**config.mk**
```make
export PLATFORM = ihp-sg13g2
export DESIGN_NAME = fp_div_issuer
export DESIGN_NICKNAME = d
export VERILOG_FILES = /design/src/rtl/fp_div_issuer.sv
export SDC_FILE = /design/constraint.sdc
export NUM_CORES = 1
export LEC_CHECK = 0
export ABC_AREA = 1
export BUFFER_PORTS_ARGS = -buffer_cell sg13g2_buf_2
export CAP_MARGIN = 20
export CORE_MARGIN = 25
export CORE_UTILIZATION = 47
export DETAILED_ROUTE_END_ITERATION = 10
export PLACE_DENSITY = 0.86
export REMOVE_ABC_BUFFERS = 1
export SYNTH_ARGS = -nofsm -noshare
export SYNTH_HDL_FRONTEND = slang
export SYNTH_SLANG_ARGS = --single-unit
```
**constraint.sdc**
```tcl
create_clock -name clk_i -period 0.92 [get_ports clk_i]
set_input_delay 0.138 -clock clk_i [delete_from_list [all_inputs] [get_ports clk_i]]
set_output_delay 0.138 -clock clk_i [all_outputs]
set_load 0.05 [all_outputs]
```
**src/rtl/fp_div_issuer.sv**
```systemverilog
// Start/done issuer for the iterative fp_div + fp_rnd pair: one request in flight, tagged response out.
// Optional build macro FP_DIV_ISSUER_TIMEOUT_EN adds a WAIT watchdog that answers with a canonical qNaN.

package fp_div_issuer_pkg;

  typedef enum logic [2:0] {
    FP32    = 3'd0,
    FP64    = 3'd1,
    FP16    = 3'd2,
    FP8     = 3'd3,
    FP16ALT = 3'd4
  } fp_format_e;

  typedef enum logic [2:0] {
    RNE = 3'b000,
    RTZ = 3'b001,
    RDN = 3'b010,
    RUP = 3'b011,
    RMM = 3'b100
  } roundmode_e;

  typedef struct packed {
    logic NV;
    logic DZ;
    logic OF;
    logic UF;
    logic NX;
  } status_t;

  function automatic int unsigned fp_width(input fp_format_e fmt);
    case (fmt)
      FP32:    return 32;
      FP64:    return 64;
      FP16:    return 16;
      FP8:     return 8;
      FP16ALT: return 16;
      default: return 32;
    endcase
  endfunction

  function automatic int unsigned fp_exp_bits(input fp_format_e fmt);
    case (fmt)
      FP32:    return 8;
      FP64:    return 11;
      FP16:    return 5;
      FP8:     return 5;
      FP16ALT: return 8;
      default: return 8;
    endcase
  endfunction

endpackage

module fp_div_issuer
  import fp_div_issuer_pkg::*;
#(
  parameter fp_format_e  FP_FORMAT      = FP32,
  parameter int unsigned FP_WIDTH       = fp_width(FP_FORMAT),
  parameter int unsigned TAG_WIDTH      = 4,
  parameter int unsigned TIMEOUT_CYCLES = 64
) (
  input  logic                 clk_i,
  input  logic                 reset_i,
  input  logic                 req_valid_i,
  output logic                 req_ready_o,
  input  logic [FP_WIDTH-1:0]  req_a_i,
  input  logic [FP_WIDTH-1:0]  req_b_i,
  input  roundmode_e           req_rnd_i,
  input  logic [TAG_WIDTH-1:0] req_tag_i,
  output logic                 div_start_o,
  output logic [FP_WIDTH-1:0]  div_a_o,
  output logic [FP_WIDTH-1:0]  div_b_o,
  output roundmode_e           div_rnd_o,
  input  logic                 div_done_i,
  input  logic [FP_WIDTH-1:0]  div_result_i,
  input  status_t              div_flags_i,
  input  logic                 div_dz_i,
  output logic                 rsp_valid_o,
  input  logic                 rsp_ready_i,
  output logic [FP_WIDTH-1:0]  rsp_result_o,
  output status_t              rsp_flags_o,
  output logic [TAG_WIDTH-1:0] rsp_tag_o,
  output logic                 rsp_timeout_o
);

  localparam int unsigned EXP_W = fp_exp_bits(FP_FORMAT);

  localparam logic [1:0] S_IDLE   = 2'd0;
  localparam logic [1:0] S_LAUNCH = 2'd1;
  localparam logic [1:0] S_WAIT   = 2'd2;
  localparam logic [1:0] S_RESP   = 2'd3;

  if (TIMEOUT_CYCLES < 2) begin : g_bad_timeout
    $error("fp_div_issuer: TIMEOUT_CYCLES must be at least 2");
  end

  // Sign 0, exponent all ones, mantissa MSB only.
  function automatic logic [FP_WIDTH-1:0] canonical_qnan();
    logic [FP_WIDTH-1:0] ones;
    ones = '1;
    return (ones >> 1) ^ (ones >> (EXP_W + 2));
  endfunction

  function automatic status_t merge_dz(input status_t flags, input logic dz);
    status_t merged;
    merged    = flags;
    merged.DZ = flags.DZ | dz;
    return merged;
  endfunction

  logic [1:0]           state_q;
  logic [1:0]           state_d;
  logic                 ready_q;
  logic                 start_q;
  logic                 valid_q;
  logic [FP_WIDTH-1:0]  a_q;
  logic [FP_WIDTH-1:0]  b_q;
  roundmode_e           rnd_q;
  logic [TAG_WIDTH-1:0] tag_q;
  logic [FP_WIDTH-1:0]  result_q;
  status_t              flags_q;
  logic                 timeout_q;
  logic                 timeout_hit;

  always_comb begin
    state_d = state_q;
    case (state_q)
      S_IDLE:   if (req_valid_i && ready_q) state_d = S_LAUNCH;
      S_LAUNCH: state_d = S_WAIT;
      S_WAIT:   if (div_done_i || timeout_hit) state_d = S_RESP;
      S_RESP:   if (rsp_ready_i) state_d = S_IDLE;
      default:  state_d = S_IDLE;
    endcase
  end

  // Control: state plus registered handshake/strobe outputs decoded from the next state.
  always_ff @(posedge clk_i) begin
    if (reset_i) begin
      state_q <= S_IDLE;
      ready_q <= 1'b1;
      start_q <= 1'b0;
      valid_q <= 1'b0;
    end else begin
      state_q <= state_d;
      ready_q <= (state_d == S_IDLE);
      start_q <= (state_d == S_LAUNCH);
      valid_q <= (state_d == S_RESP);
    end
  end

  // Operands: captured on accept and held until the next accepted request.
  always_ff @(posedge clk_i) begin
    if (reset_i) begin
      a_q   <= '0;
      b_q   <= '0;
      rnd_q <= RNE;
      tag_q <= '0;
    end else if (state_q == S_IDLE && req_valid_i && ready_q) begin
      a_q   <= req_a_i;
      b_q   <= req_b_i;
      rnd_q <= req_rnd_i;
      tag_q <= req_tag_i;
    end
  end

  // Response: only WAIT looks at done, so stray or late pulses elsewhere are dropped.
  always_ff @(posedge clk_i) begin
    if (reset_i) begin
      result_q <= '0;
      flags_q  <= '0;
    end else if (state_q == S_WAIT) begin
      if (div_done_i) begin
        result_q <= div_result_i;
        flags_q  <= merge_dz(div_flags_i, div_dz_i);
      end else if (timeout_hit) begin
        result_q <= canonical_qnan();
        flags_q  <= '{NV: 1'b1, default: 1'b0};
      end
    end
  end

`ifdef FP_DIV_ISSUER_TIMEOUT_EN
  localparam int unsigned      CNT_W    = $clog2(TIMEOUT_CYCLES);
  localparam logic [CNT_W-1:0] CNT_LAST = CNT_W'(TIMEOUT_CYCLES - 1);

  logic [CNT_W-1:0] cnt_q;

  assign timeout_hit = (cnt_q == CNT_LAST);

  // Cleared in LAUNCH and frozen at CNT_LAST, so it cannot wrap.
  always_ff @(posedge clk_i) begin
    if (reset_i) begin
      cnt_q <= '0;
    end else if (state_q == S_LAUNCH) begin
      cnt_q <= '0;
    end else if (state_q == S_WAIT && !div_done_i && !timeout_hit) begin
      cnt_q <= cnt_q + 1'b1;
    end
  end

  always_ff @(posedge clk_i) begin
    if (reset_i) begin
      timeout_q <= 1'b0;
    end else if (state_q == S_WAIT) begin
      if (div_done_i) begin
        timeout_q <= 1'b0;
      end else if (timeout_hit) begin
        timeout_q <= 1'b1;
      end
    end
  end
`else
  assign timeout_hit = 1'b0;
  assign timeout_q   = 1'b0;
`endif

  assign req_ready_o   = ready_q;
  assign div_start_o   = start_q;
  assign div_a_o       = a_q;
  assign div_b_o       = b_q;
  assign div_rnd_o     = rnd_q;
  assign rsp_valid_o   = valid_q;
  assign rsp_result_o  = result_q;
  assign rsp_flags_o   = flags_q;
  assign rsp_tag_o     = tag_q;
  assign rsp_timeout_o = timeout_q;

endmodule

```
# Word level (Yosys, flattened, before mapping)
# Index checks and enable logic that the tools add are counted.
# word_totals
ram_bits,0
latchBits,0
memories,0
mem_bits_ro,0
register_bits,113
wordCells,32
output_inout_bits,112
inputBits,114
# op_classes
div,0
muxes,6
multipliers,0
magnitude_cmp,0
bitwise,1
add_sub_neg,0
eq_ne,5
shift,0
n_reduce_logical,6
# op_table
operator,n
$mux W32,1
$pmux W2 S4,1
$eq A2 B2 Y1 const B,3
$mux W2,3
$mux W5,1
$eq A2 B1 Y1 const B,2
$logic_not A2 Y1,2
$logic_and A1 B1 Y1,3
$reduce_and A2 Y1,1
$or A1 B1 Y1,1

# Logic depth before layout (Yosys ltp)
# Gate-level depths: netlist (run 1).
# depth
word_depth,4
mapped_depth,7

# Worst setup path before layout (run 1)
# Ideal clock, no wire load.
# synth_path
path_type,reg-to-reg
start,register ready_q (netlist: req_ready_o)
end,register a_q[0] (netlist: div_a_o[0])
path_slack_ns,-0.062
path_stages_with_launch,8
period_less_slack_ns,0.982
n_path_buf,2
setup_ns,0.119
t_arrival_ns,0.862
path_cell_list,dfrbpq_1 > nand2_1 > inv_2 > nand2_2 > buf_8 > buf_16 > nand2b_2 > nor2b_2
# synth_between
elab_chain_cells,1
# synth_lines
element,line_no,rtl
from (decl),113,logic ready_q;
from (signal assigned),145,ready_q <= (state_d == S_IDLE);
$logic_and A1 B1 Y1,158,end else if (state_q == S_IDLE && req_valid_i && ready_q) begin
to (signal assigned),159,a_q <= req_a_i;
to (decl),116,logic [FP_WIDTH-1:0] a_q;
# No other way between the ends.
# A chain may end at the register's enable or synchronous reset.

# Worst setup path in the final report (run 1)
# layout_path
start,register state_q[1]
end,register result_q[17] (netlist: rsp_result_o[17])
# layout_between
elab_chain_cells,2
# layout_lines
element,line_no,rtl
from (decl),111,logic [1:0] state_q;
from (signal assigned),144,state_q <= state_d;
$eq A2 B2 Y1,171,end else if (state_q == S_WAIT) begin
$reduce_and A2 Y1 (no line),--,
to (signal assigned),173,result_q <= div_result_i;
to (signal assigned),176,result_q <= canonical_qnan();
to (decl),120,logic [FP_WIDTH-1:0] result_q;
# No other way between the ends.

==> results of run 1 <==
==> worst paths after layout <==
| check | start | end | slack, ps | depth (start not counted) |
|---|---|---|---|---|
| hold reg to reg | rsp_result_o[13]$_SDFFE_PP0P_ | rsp_result_o[13]$_SDFFE_PP0P_ | 300 | 2 |
| setup / recovery | state_q[1]$_SDFF_PP0_ | rsp_result_o[17]$_SDFFE_PP0P_ | 10 | 8 |
| hold / removal | div_result_i[3] | rsp_result_o[3]$_SDFFE_PP0P_ | 20 | 4 |
| setup reg to reg | state_q[1]$_SDFF_PP0_ | rsp_result_o[17]$_SDFFE_PP0P_ | 10 | 8 |
==> cell type report <==
type                       instances  area, µm²  share of cell area (%)
multi-input combinational        448       4370                    26.1
sequential                       113       5540                    33.1
clock buffer                      49       1500                    8.98
tie                              114        827                    4.94
inverter                          77        425                    2.53
timing repair buffer             347       4010                    23.9
clock inverter                    15       81.6                   0.487
==> registers in the layout, indices dropped and copies added (netlist names) <==
name / count
div_b_o: 32
rsp_result_o: 32
div_rnd_o: 3
rsp_flags_o: 5
state_q: 2
div_a_o: 32
req_ready_o: 1
rsp_valid_o: 1
div_start_o: 1
rsp_tag_o: 4
==> cell usage after synthesis, drive strengths merged <==
cell type    n
buf         44
nor3         1
tielo        1
nor2b       71
nand3       73
nand2      116
tiehi        1
nand2b     107
dfrbpq     113
inv         77
nor2        80
==> power groups by stage <==
stage / clock network (W) / logic (W) / registers (W)
global route: 0.00753 / 0.00498 / 0.00775
CTS: 0.00726 / 0.00441 / 0.00770
detailed placement: 0 / 0.00427 / 0.00774
finish: 0.00720 / 0.00469 / 0.00770
floorplan: 0 / 0.00193 / 0.00867
global placement: 0 / 0.00419 / 0.00772
==> cell usage in the layout, fill, tap and decap left out, types with 21 or more instances in the layout <==
cell type and n:
tiehi 113, nand3_1 73, buf_16 21, buf_8 69
nor2_1 77, nand2b_2 70, nand2b_1 37, nor2b_2 70
buf_1 35, inv_1 91, nand2_1 112, dlygate4sd3_1 26
dfrbpq_1 110, buf_2 239
==> repair_timing <==
item | 4_1_cts | 5_1_grt
endpoints found under the setup margin | 27 | 100
pin swaps | 2 | 8
setup buffers | 4 | 4
endpoints found under the hold margin | 23 | 5
gates resized for setup | 9 | 37
hold buffers | 21 | 5
==> stage by stage <==
step                std cells  setup WS (ps)  setup TNS [ps]
global placement         1065           25.8               0
floorplan                 752          -1690         -142170
global route             1163          -54.7            -468
CTS                      1154          -1.48           -1.48
finish                   1163           11.1               0
detailed placement       1065          -19.1            -139
==> routing by layer <==
layer | global-route usage (%) | up-vias | wire [µm]
Metal1 | - | 2967 | -
Metal2 | 23.5 | 2420 | 16100
Metal3 | 12.2 | 169 | 10600
Metal4 | 0.212 | 2 | 1430
Metal5 | 0 | - | 1
==> cells by family after synthesis <==
| family | synth area share [%] |
|---|---|
| buf+inv | 10.3 |
| other cells | 0.131 |
| simple gates | 39.5 |
| flops | 50.1 |
==> worst min-delay path, stage by stage <==
cell and delay, ps:
buf_2 60, nand2b_1 80, nand2_1 40, nor2_1 30
==> run metrics, run 1 <==
vias in the first global route=5,666; Worst-Skew Late Latency=360 ps; cts bufs inserted=49; share of post-route cells with drive strength above 1=41.8%; initial antenna violation count=0; n_diodes=0; fin crit share=98.8%; Cells after Synth=684; fin util=72.6%; Final Hold Slack=17.9 ps; Yosys Warn Count=1; WP data required=1160 ps; CP Data Arrival Time=1150 ps; largest net degree at the start of global routing=17; largest area contributor in the netlist=dfrbpq_1; Synth top area share=50.1%; clk root buf=buf_8; Congestion Overflow GR=0; Seq pwr share=39.3%; pins over their fanout limit=1; Max stage delay on crit path=190 ps; routed len/inst=24.2 µm; CP endpoint kind=flip-flop; Final min period=909 ps; IO buf count=224; GR Util All Layers=8.65%; unrepaired setup endpoints after global routing=yes; Max clock buf depth=3; final setup vio count=0; slew margin rel.=93.4%; crit start category=flip-flop; io pins=226; Via Count=5,558; Psw=0.00457 W; CTS HTree Levels=5; Power Internal=0.0150 W; GP Congestion=0.577; Achievable Freq=1100 MHz; sequential cell area fraction in the yosys report=50.1%; switching fraction of total power=23.3%; first-pass GRT wire length=40,300 µm; Leakage=554 nW; DIE HEIGHT=203 µm; top cell family by delay on the critical path=simple AND/OR/NAND/NOR gates; Iter 0 DRT Violations=302; Core Rows=40; Die ar.=41,300 µm²; clk slew on worst S/H paths=20 ps; TritonCTS Sinks=113; total power=0.0196 W; Gate power share=23.9%; Detailed Route WL=28,100 µm; Layout area overhead=51.7%; worst-path maximum fanout=8; Post-DP HPWL=21,600 µm; DRT antenna net count=0; design area=16,800 µm²; max-cap viol count=0; outcome=finished with violations; area of the mapped netlist=11,000 µm²; CTS tree=built; DR DRC count=0; CP max stage cell=dfrbpq_2; FF+latch count, synth=113; Area after DPL=14,300 µm²; max-slew violations=0; CP bufs+invs=3; post-synth cell types=20; Most common cell on crit path=buf_8; Core ar.=23,100 µm²; Avg Synthesized Cell Area=16.1 µm²; critical path type=reg -> reg; final hold vios=0; maximum VDD drop=29,100 µV; top cells by area, synth=dfrbpq_1 50%, nand2b_2 9.2%, nor2b_2 8.0%, nand2_1 7.6%, nand3_1 6.0%; critical-path cell list=nand2_1 > nor2_2 > buf_8 > buf_8 > buf_8 > nand2b_1 > nand2_1 > nor2_1; clock skew=4.25 ps; Tapcell Cnt=0; Hold Path Class=in -> reg; DR pass1 iterations=4; failing checks=max-fanout violations; filler instances=1,047; Starting Density=47.9%; # nets final=1,264; Clk network pwr share=36.8%; worst slew pin tran=166 ps; Die W=203 µm; vias per cell=4.78; PwrDens=1170 nW/µm²
(Power assumes the default switching activity.)
==> inputs of run 2 (changes only) <==
--- a/config.mk
+++ b/config.mk
@@ -9,9 +9,10 @@
 export BUFFER_PORTS_ARGS = -buffer_cell sg13g2_buf_2
 export CAP_MARGIN = 20
 export CORE_MARGIN = 25
-export CORE_UTILIZATION = 47
+export CORE_UTILIZATION = 52
+export CTS_BUF_LIST = sg13g2_buf_16
 export DETAILED_ROUTE_END_ITERATION = 10
-export PLACE_DENSITY = 0.86
+export PLACE_DENSITY = 0.9
 export REMOVE_ABC_BUFFERS = 1
 export SYNTH_ARGS = -nofsm -noshare
 export SYNTH_HDL_FRONTEND = slang
==> constraint.sdc (replaced) <==
create_clock -name clk_i -period 1.14 [get_ports clk_i]
set_input_delay 0.171 -clock clk_i [delete_from_list [all_inputs] [get_ports clk_i]]
set_output_delay 0.171 -clock clk_i [all_outputs]
set_load 0.05 [all_outputs]
==> run 2 against run 1 <==
Against the previous run: largest cell class unchanged; the run still ends with max-fanout violations unresolved; routed wire length shrank 2.1%; fmax down 14%; critical path type unchanged; final cell count decreased by 3.6%; via count decreased by 3.8%; highest routed layer is now Metal4; non-clock buffer count down 42; core utilization increased by 5.4 points; sequential cell count unchanged; critical endpoint is now div_a_o[10]$_SDFFE_PP0P_; clock-buffer cell count did not move; setup slack improved by 75 ps; final area fell by 3.1%; first-iteration DRC count increased by 21%; largest power group is now clock; critical path depth decreased by 1.
==> run metrics, run 2 (same netlist as run 1, synthesis figures left out) <==
Area after DPL=13,900 µm²; Worst-Skew Late Latency=280 ps; reg2reg setup slack=90 ps; final hold vios=0; CTS HTree Levels=5; hold path start=reset_i; clock skew=8.22 ps; Hold Path Class=in -> reg; maximum VDD drop=26,900 µV; Via Count=5,349; CTS tree=built; DR pass1 iterations=5; final setup vio count=0; first-pass GRT wire length=40,700 µm; Die W=196 µm; Max clock buf depth=3; Detailed Route WL=27,500 µm; fin crit share=92.4%; DR DRC count=0; unrepaired setup endpoints after global routing=no; most frequent cells in the layout=236 x buf_2, 115 x nand2_1, 113 x dfrbpq_1, 113 x tiehi, 91 x inv_1; max-slew violations=0; CTS Hold Bufs=0; Starting Density=53.0%; Congestion Overflow GR=0; worst-path maximum fanout=8; commonest non-fill, non-tap cell in the layout=buf_2; vias per cell=4.77; Post-DP HPWL=21,500 µm; Fin Setup TNS=0 ps; Final min period=1050 ps; Reg area=5540 µm²; worst slew pin tran=247 ps; Hold Path Stages=2; max-cap viol count=0; Hold Crit Endpoint=div_start_o$_SDFF_PP0_; largest net degree at the start of global routing=17; Die ar.=38,300 µm²; cts bufs inserted=49; TritonCTS Sinks=113; critical path type=reg -> reg; # Post-CTS Setup Buffers=0; slew margin rel.=90.2%; Worst setup startpoint=state_q[0]$_SDFF_PP0_; GR Util All Layers=9.41%; filler instances=868; DRT antenna net count=0; Core ar.=20,800 µm²; clk slew on worst S/H paths=20 ps; Leakage=438 nW; crit start category=flip-flop; area of the multi-input gates=4360 µm²; # nets final=1,222; Tapcell Cnt=0; CP endpoint kind=flip-flop; GP Congestion=0.539; pins over their fanout limit=1; initial antenna violation count=0; share of post-route cells with drive strength above 1=39.5%; clk root buf=buf_16; final non-filler cell total=1,121; CP Data Arrival Time=1220 ps; PwrDens=1100 nW/µm²; io pins=226; Placed Cells=1,057; WP data required=1310 ps; Achievable Freq=949 MHz; outcome=finished with violations; R2R cell count=7; IO buf count=224; failing checks=max-fanout violations; routed len/inst=24.5 µm; vias in the first global route=5,485; Core Rows=38; DIE HEIGHT=196 µm; Iter 0 DRT Violations=366; Layout area overhead=47.1%; design area=16,200 µm²; worst r2r src=state_q[0]$_SDFF_PP0_; FF-to-FF End=div_a_o[10]$_SDFFE_PP0P_; n_diodes=0; post-CTS sizing=0
-- run 2: changes by cell type in the layout (fill, tap and decap cells not counted), sizes merged --
cell / before / now
dlygate4sd3: 26 / 0
buf: 370 / 354
-- run 2: final cells by class --
class,instances,share of cell area [%]
timing repair buffer,305,17.2
clock inverter,15,0.503
multi-input combinational,448,26.8
clock buffer,49,13.7
inverter,77,2.59
sequential,113,34.1
tie,114,5.09
-- run 2: worst max-delay path: stages, from the launching register on --
cell      delay, ps
dfrbpq_1        220
nor2_2          120
buf_8           110
buf_2           130
buf_1           160
nand3_1         110
nand2_1          60
nor2b_2          30
-- run 2: routing by layer --
layer | global-route usage (%) | up-vias | routed length, µm
Metal3 | 12.6 | 119 | 10200
Metal2 | 26.5 | 2346 | 16400
Metal5 | 0 | - | 0
Metal1 | - | 2884 | -
Metal4 | 0.148 | 0 | 913
-- run 2: worst max path at each step --
stage                                     endpoint  slack (ps)
after floorplan              state_q[0]$_SDFF_PP0_       -1470
after global placement     div_b_o[6]$_SDFFE_PP0P_         100
after detailed placement  div_b_o[22]$_SDFFE_PP0P_          90
after CTS                  div_b_o[6]$_SDFFE_PP0P_          60
after global routing       div_b_o[6]$_SDFFE_PP0P_          20
final                     div_a_o[10]$_SDFFE_PP0P_          90
-- run 2: metrics by stage --
step | setup WS [ps] | power [W] | util, % | hold slack (ps)
3_3_place_gp | 102 | 0.00943 | 66.9 | 295
4_1_cts | 61.2 | 0.0178 | 78.0 | 45.6
2_1_floorplan | -1470 | 0.00855 | - | 233
6_report | 86.5 | 0.0178 | 78.0 | 72.0
3_5_place_dp | 90.1 | 0.00950 | 66.9 | 297
5_1_grt | 16.8 | 0.0183 | 78.0 | 60.1
-- run 2: where the power goes --
| group | internal, W | switching [W] |
|---|---|---|
| Sequential | 0.00605 | 0.000171 |
| Clock | 0.00625 | 0.00203 |
| Combinational | 0.00145 | 0.00184 |
==> inputs of run 3 (changes only) <==
--- a/config.mk
+++ b/config.mk
@@ -12,6 +12,7 @@
 export CORE_UTILIZATION = 52
 export CTS_BUF_LIST = sg13g2_buf_16
 export DETAILED_ROUTE_END_ITERATION = 10
+export MAX_ROUTING_LAYER = Metal4
 export PLACE_DENSITY = 0.9
 export REMOVE_ABC_BUFFERS = 1
 export SYNTH_ARGS = -nofsm -noshare
==> constraint.sdc (replaced) <==
create_clock -name clk_i -period 1.14 [get_ports clk_i]
set_input_delay 0.057 -clock clk_i [delete_from_list [all_inputs] [get_ports clk_i]]
set_output_delay 0.057 -clock clk_i [all_outputs]
set_load 0.05 [all_outputs]
==> run 3 against run 2 <==
Against the previous run: the run still ends with max-fanout violations unresolved; sequential power about the same; combinational power up 2%; non-clock buffer count up 17; sequential share of layout area down 0.69 points; clock skew down 1.5 ps; sequential cell count unchanged; final area up 2.1%; clock power about the same; critical path depth down 1; die area unchanged; largest power group unchanged.
==> run metrics, run 3 (same netlist as run 1, synthesis figures left out) <==
outcome=finished with violations; failing checks=max-fanout violations; slew margin rel.=91.0%; Iter 0 DRT Violations=395; WP data required=1300 ps; pins over their fanout limit=1; clk slew on worst S/H paths=20 ps; critical path type=reg -> reg; commonest non-fill, non-tap cell in the layout=buf_2; final setup vio count=0; Detailed Route WL=29,300 µm; CTS tree=built; n_diodes=0; CP max stage cell=dfrbpq_1; vias per cell=4.95; Core Rows=38; Tapcell Cnt=0; IO buf count=224; worst slew pin tran=226 ps; Die W=196 µm; DRT antenna net count=0; most frequent cells in the layout=239 x buf_2, 115 x nand2_1, 113 x dfrbpq_1, 113 x tiehi, 91 x inv_1; final hold vios=0; Hold Path Class=in -> reg; DR DRC count=0; routed len/inst=25.7 µm; io pins=226; Die ar.=38,300 µm²; clk root buf=buf_16; crit start category=flip-flop; cts bufs inserted=49; largest net degree at the start of global routing=17; CP bufs+invs=2; Via Count=5,632; PwrDens=1080 nW/µm²; max-slew violations=0; clock skew=6.76 ps; Final Hold Slack=17.9 ps; unrepaired setup endpoints after global routing=no; Max clock buf depth=3; Achievable Freq=950 MHz; Starting Density=53.0%; Final min period=1050 ps; share of post-route cells with drive strength above 1=39.4%; area of the multi-input gates=4360 µm²; DIE HEIGHT=196 µm; DR pass1 iterations=5; Layout area overhead=50.1%; GP Congestion=0.669; max-cap viol count=0; filler instances=820; GR Util All Layers=14.0%; Worst-Skew Late Latency=290 ps; TritonCTS Sinks=113; Core ar.=20,800 µm²; CTS HTree Levels=5; Leakage=428 nW; top cell family by delay on the critical path=simple AND/OR/NAND/NOR gates; # nets final=1,239; # Post-CTS Setup Buffers=0; first-pass GRT wire length=43,600 µm; worst-path maximum fanout=6; vias in the first global route=5,836; maximum VDD drop=17,900 µV; CP endpoint kind=flip-flop; Reg area=5540 µm²; CP Data Arrival Time=1210 ps; initial antenna violation count=0; Post-DP HPWL=21,600 µm; Congestion Overflow GR=0; Fin Setup TNS=0 ps; critical-path cell list=nor2_2 > nand2_2 > buf_4 > buf_1 > nand2b_2 > nor2b_2; Max stage delay on crit path=200 ps; fin crit share=92.3%
==> run 3: layer usage <==
layer | wire [µm] | vias up | GRT usage, %
Metal4 | 1740 | 0 | 0.924
Metal1 | - | 2926 | -
Metal5 | 0 | - | -
Metal2 | 16600 | 2504 | 27.9
Metal3 | 10900 | 202 | 13.4
==> run 3: metrics by stage <==
step / std cells / area, µm² / total power (W) / util, % / setup WS (ps)
floorplan: 752 / 11100 / 0.00855 / - / -1470
global placement: 1052 / 13900 / 0.00943 / 66.8 / 137
detailed placement: 1052 / 13900 / 0.00951 / 66.8 / 74.8
CTS: 1138 / 16600 / 0.0179 / 79.6 / 77.9
global route: 1138 / 16600 / 0.0184 / 79.6 / 3.82
finish: 1138 / 16600 / 0.0179 / 79.6 / 87.6
==> run 3: area by class of cell <==
cell class,count,share of cell area (%)
clock buffers,49,13.4
clock inverters,15,0.492
inverters,77,2.54
multi-input cells,448,26.3
flip-flops and latches,113,33.4
tie cells,114,4.99
repair buffers,322,18.9
==> run 3: worst reg2reg max path, stage delays in order, from the launching register on <==
cell	delay (ps)
dfrbpq_1	200
nor2_2	140
nand2_2	170
buf_4	140
buf_1	130
nand2b_2	50
nor2b_2	100
==> run 3: timing repair <==
action                                  4_1_cts  5_1_grt
hold endpoints to repair                     25        0
endpoints found under the setup margin        0       14
resized for setup                             0        2
hold buffers                                 22        0
==> run 3: report_power, final <==
group	internal [W]	total [W]	switching, W
Combinational	0.00150	0.00336	0.00186
Sequential	0.00605	0.00621	0.000165
Clock	0.00625	0.00829	0.00204
==> run 3: final timing paths <==
| kind | end | cells after the start | start | slack (ps) |
|---|---|---|---|---|
| worst max register to register | div_a_o[17]$_SDFFE_PP0P_ | 6 | state_q[1]$_SDFF_PP0_ | 90 |
| worst min-delay path | rsp_result_o[23]$_SDFFE_PP0P_ | 4 | div_result_i[23] | 20 |
| worst max-delay path | div_a_o[17]$_SDFFE_PP0P_ | 6 | state_q[1]$_SDFF_PP0_ | 90 |
| worst min register to register | rsp_result_o[14]$_SDFFE_PP0P_ | 2 | rsp_result_o[14]$_SDFFE_PP0P_ | 300 |
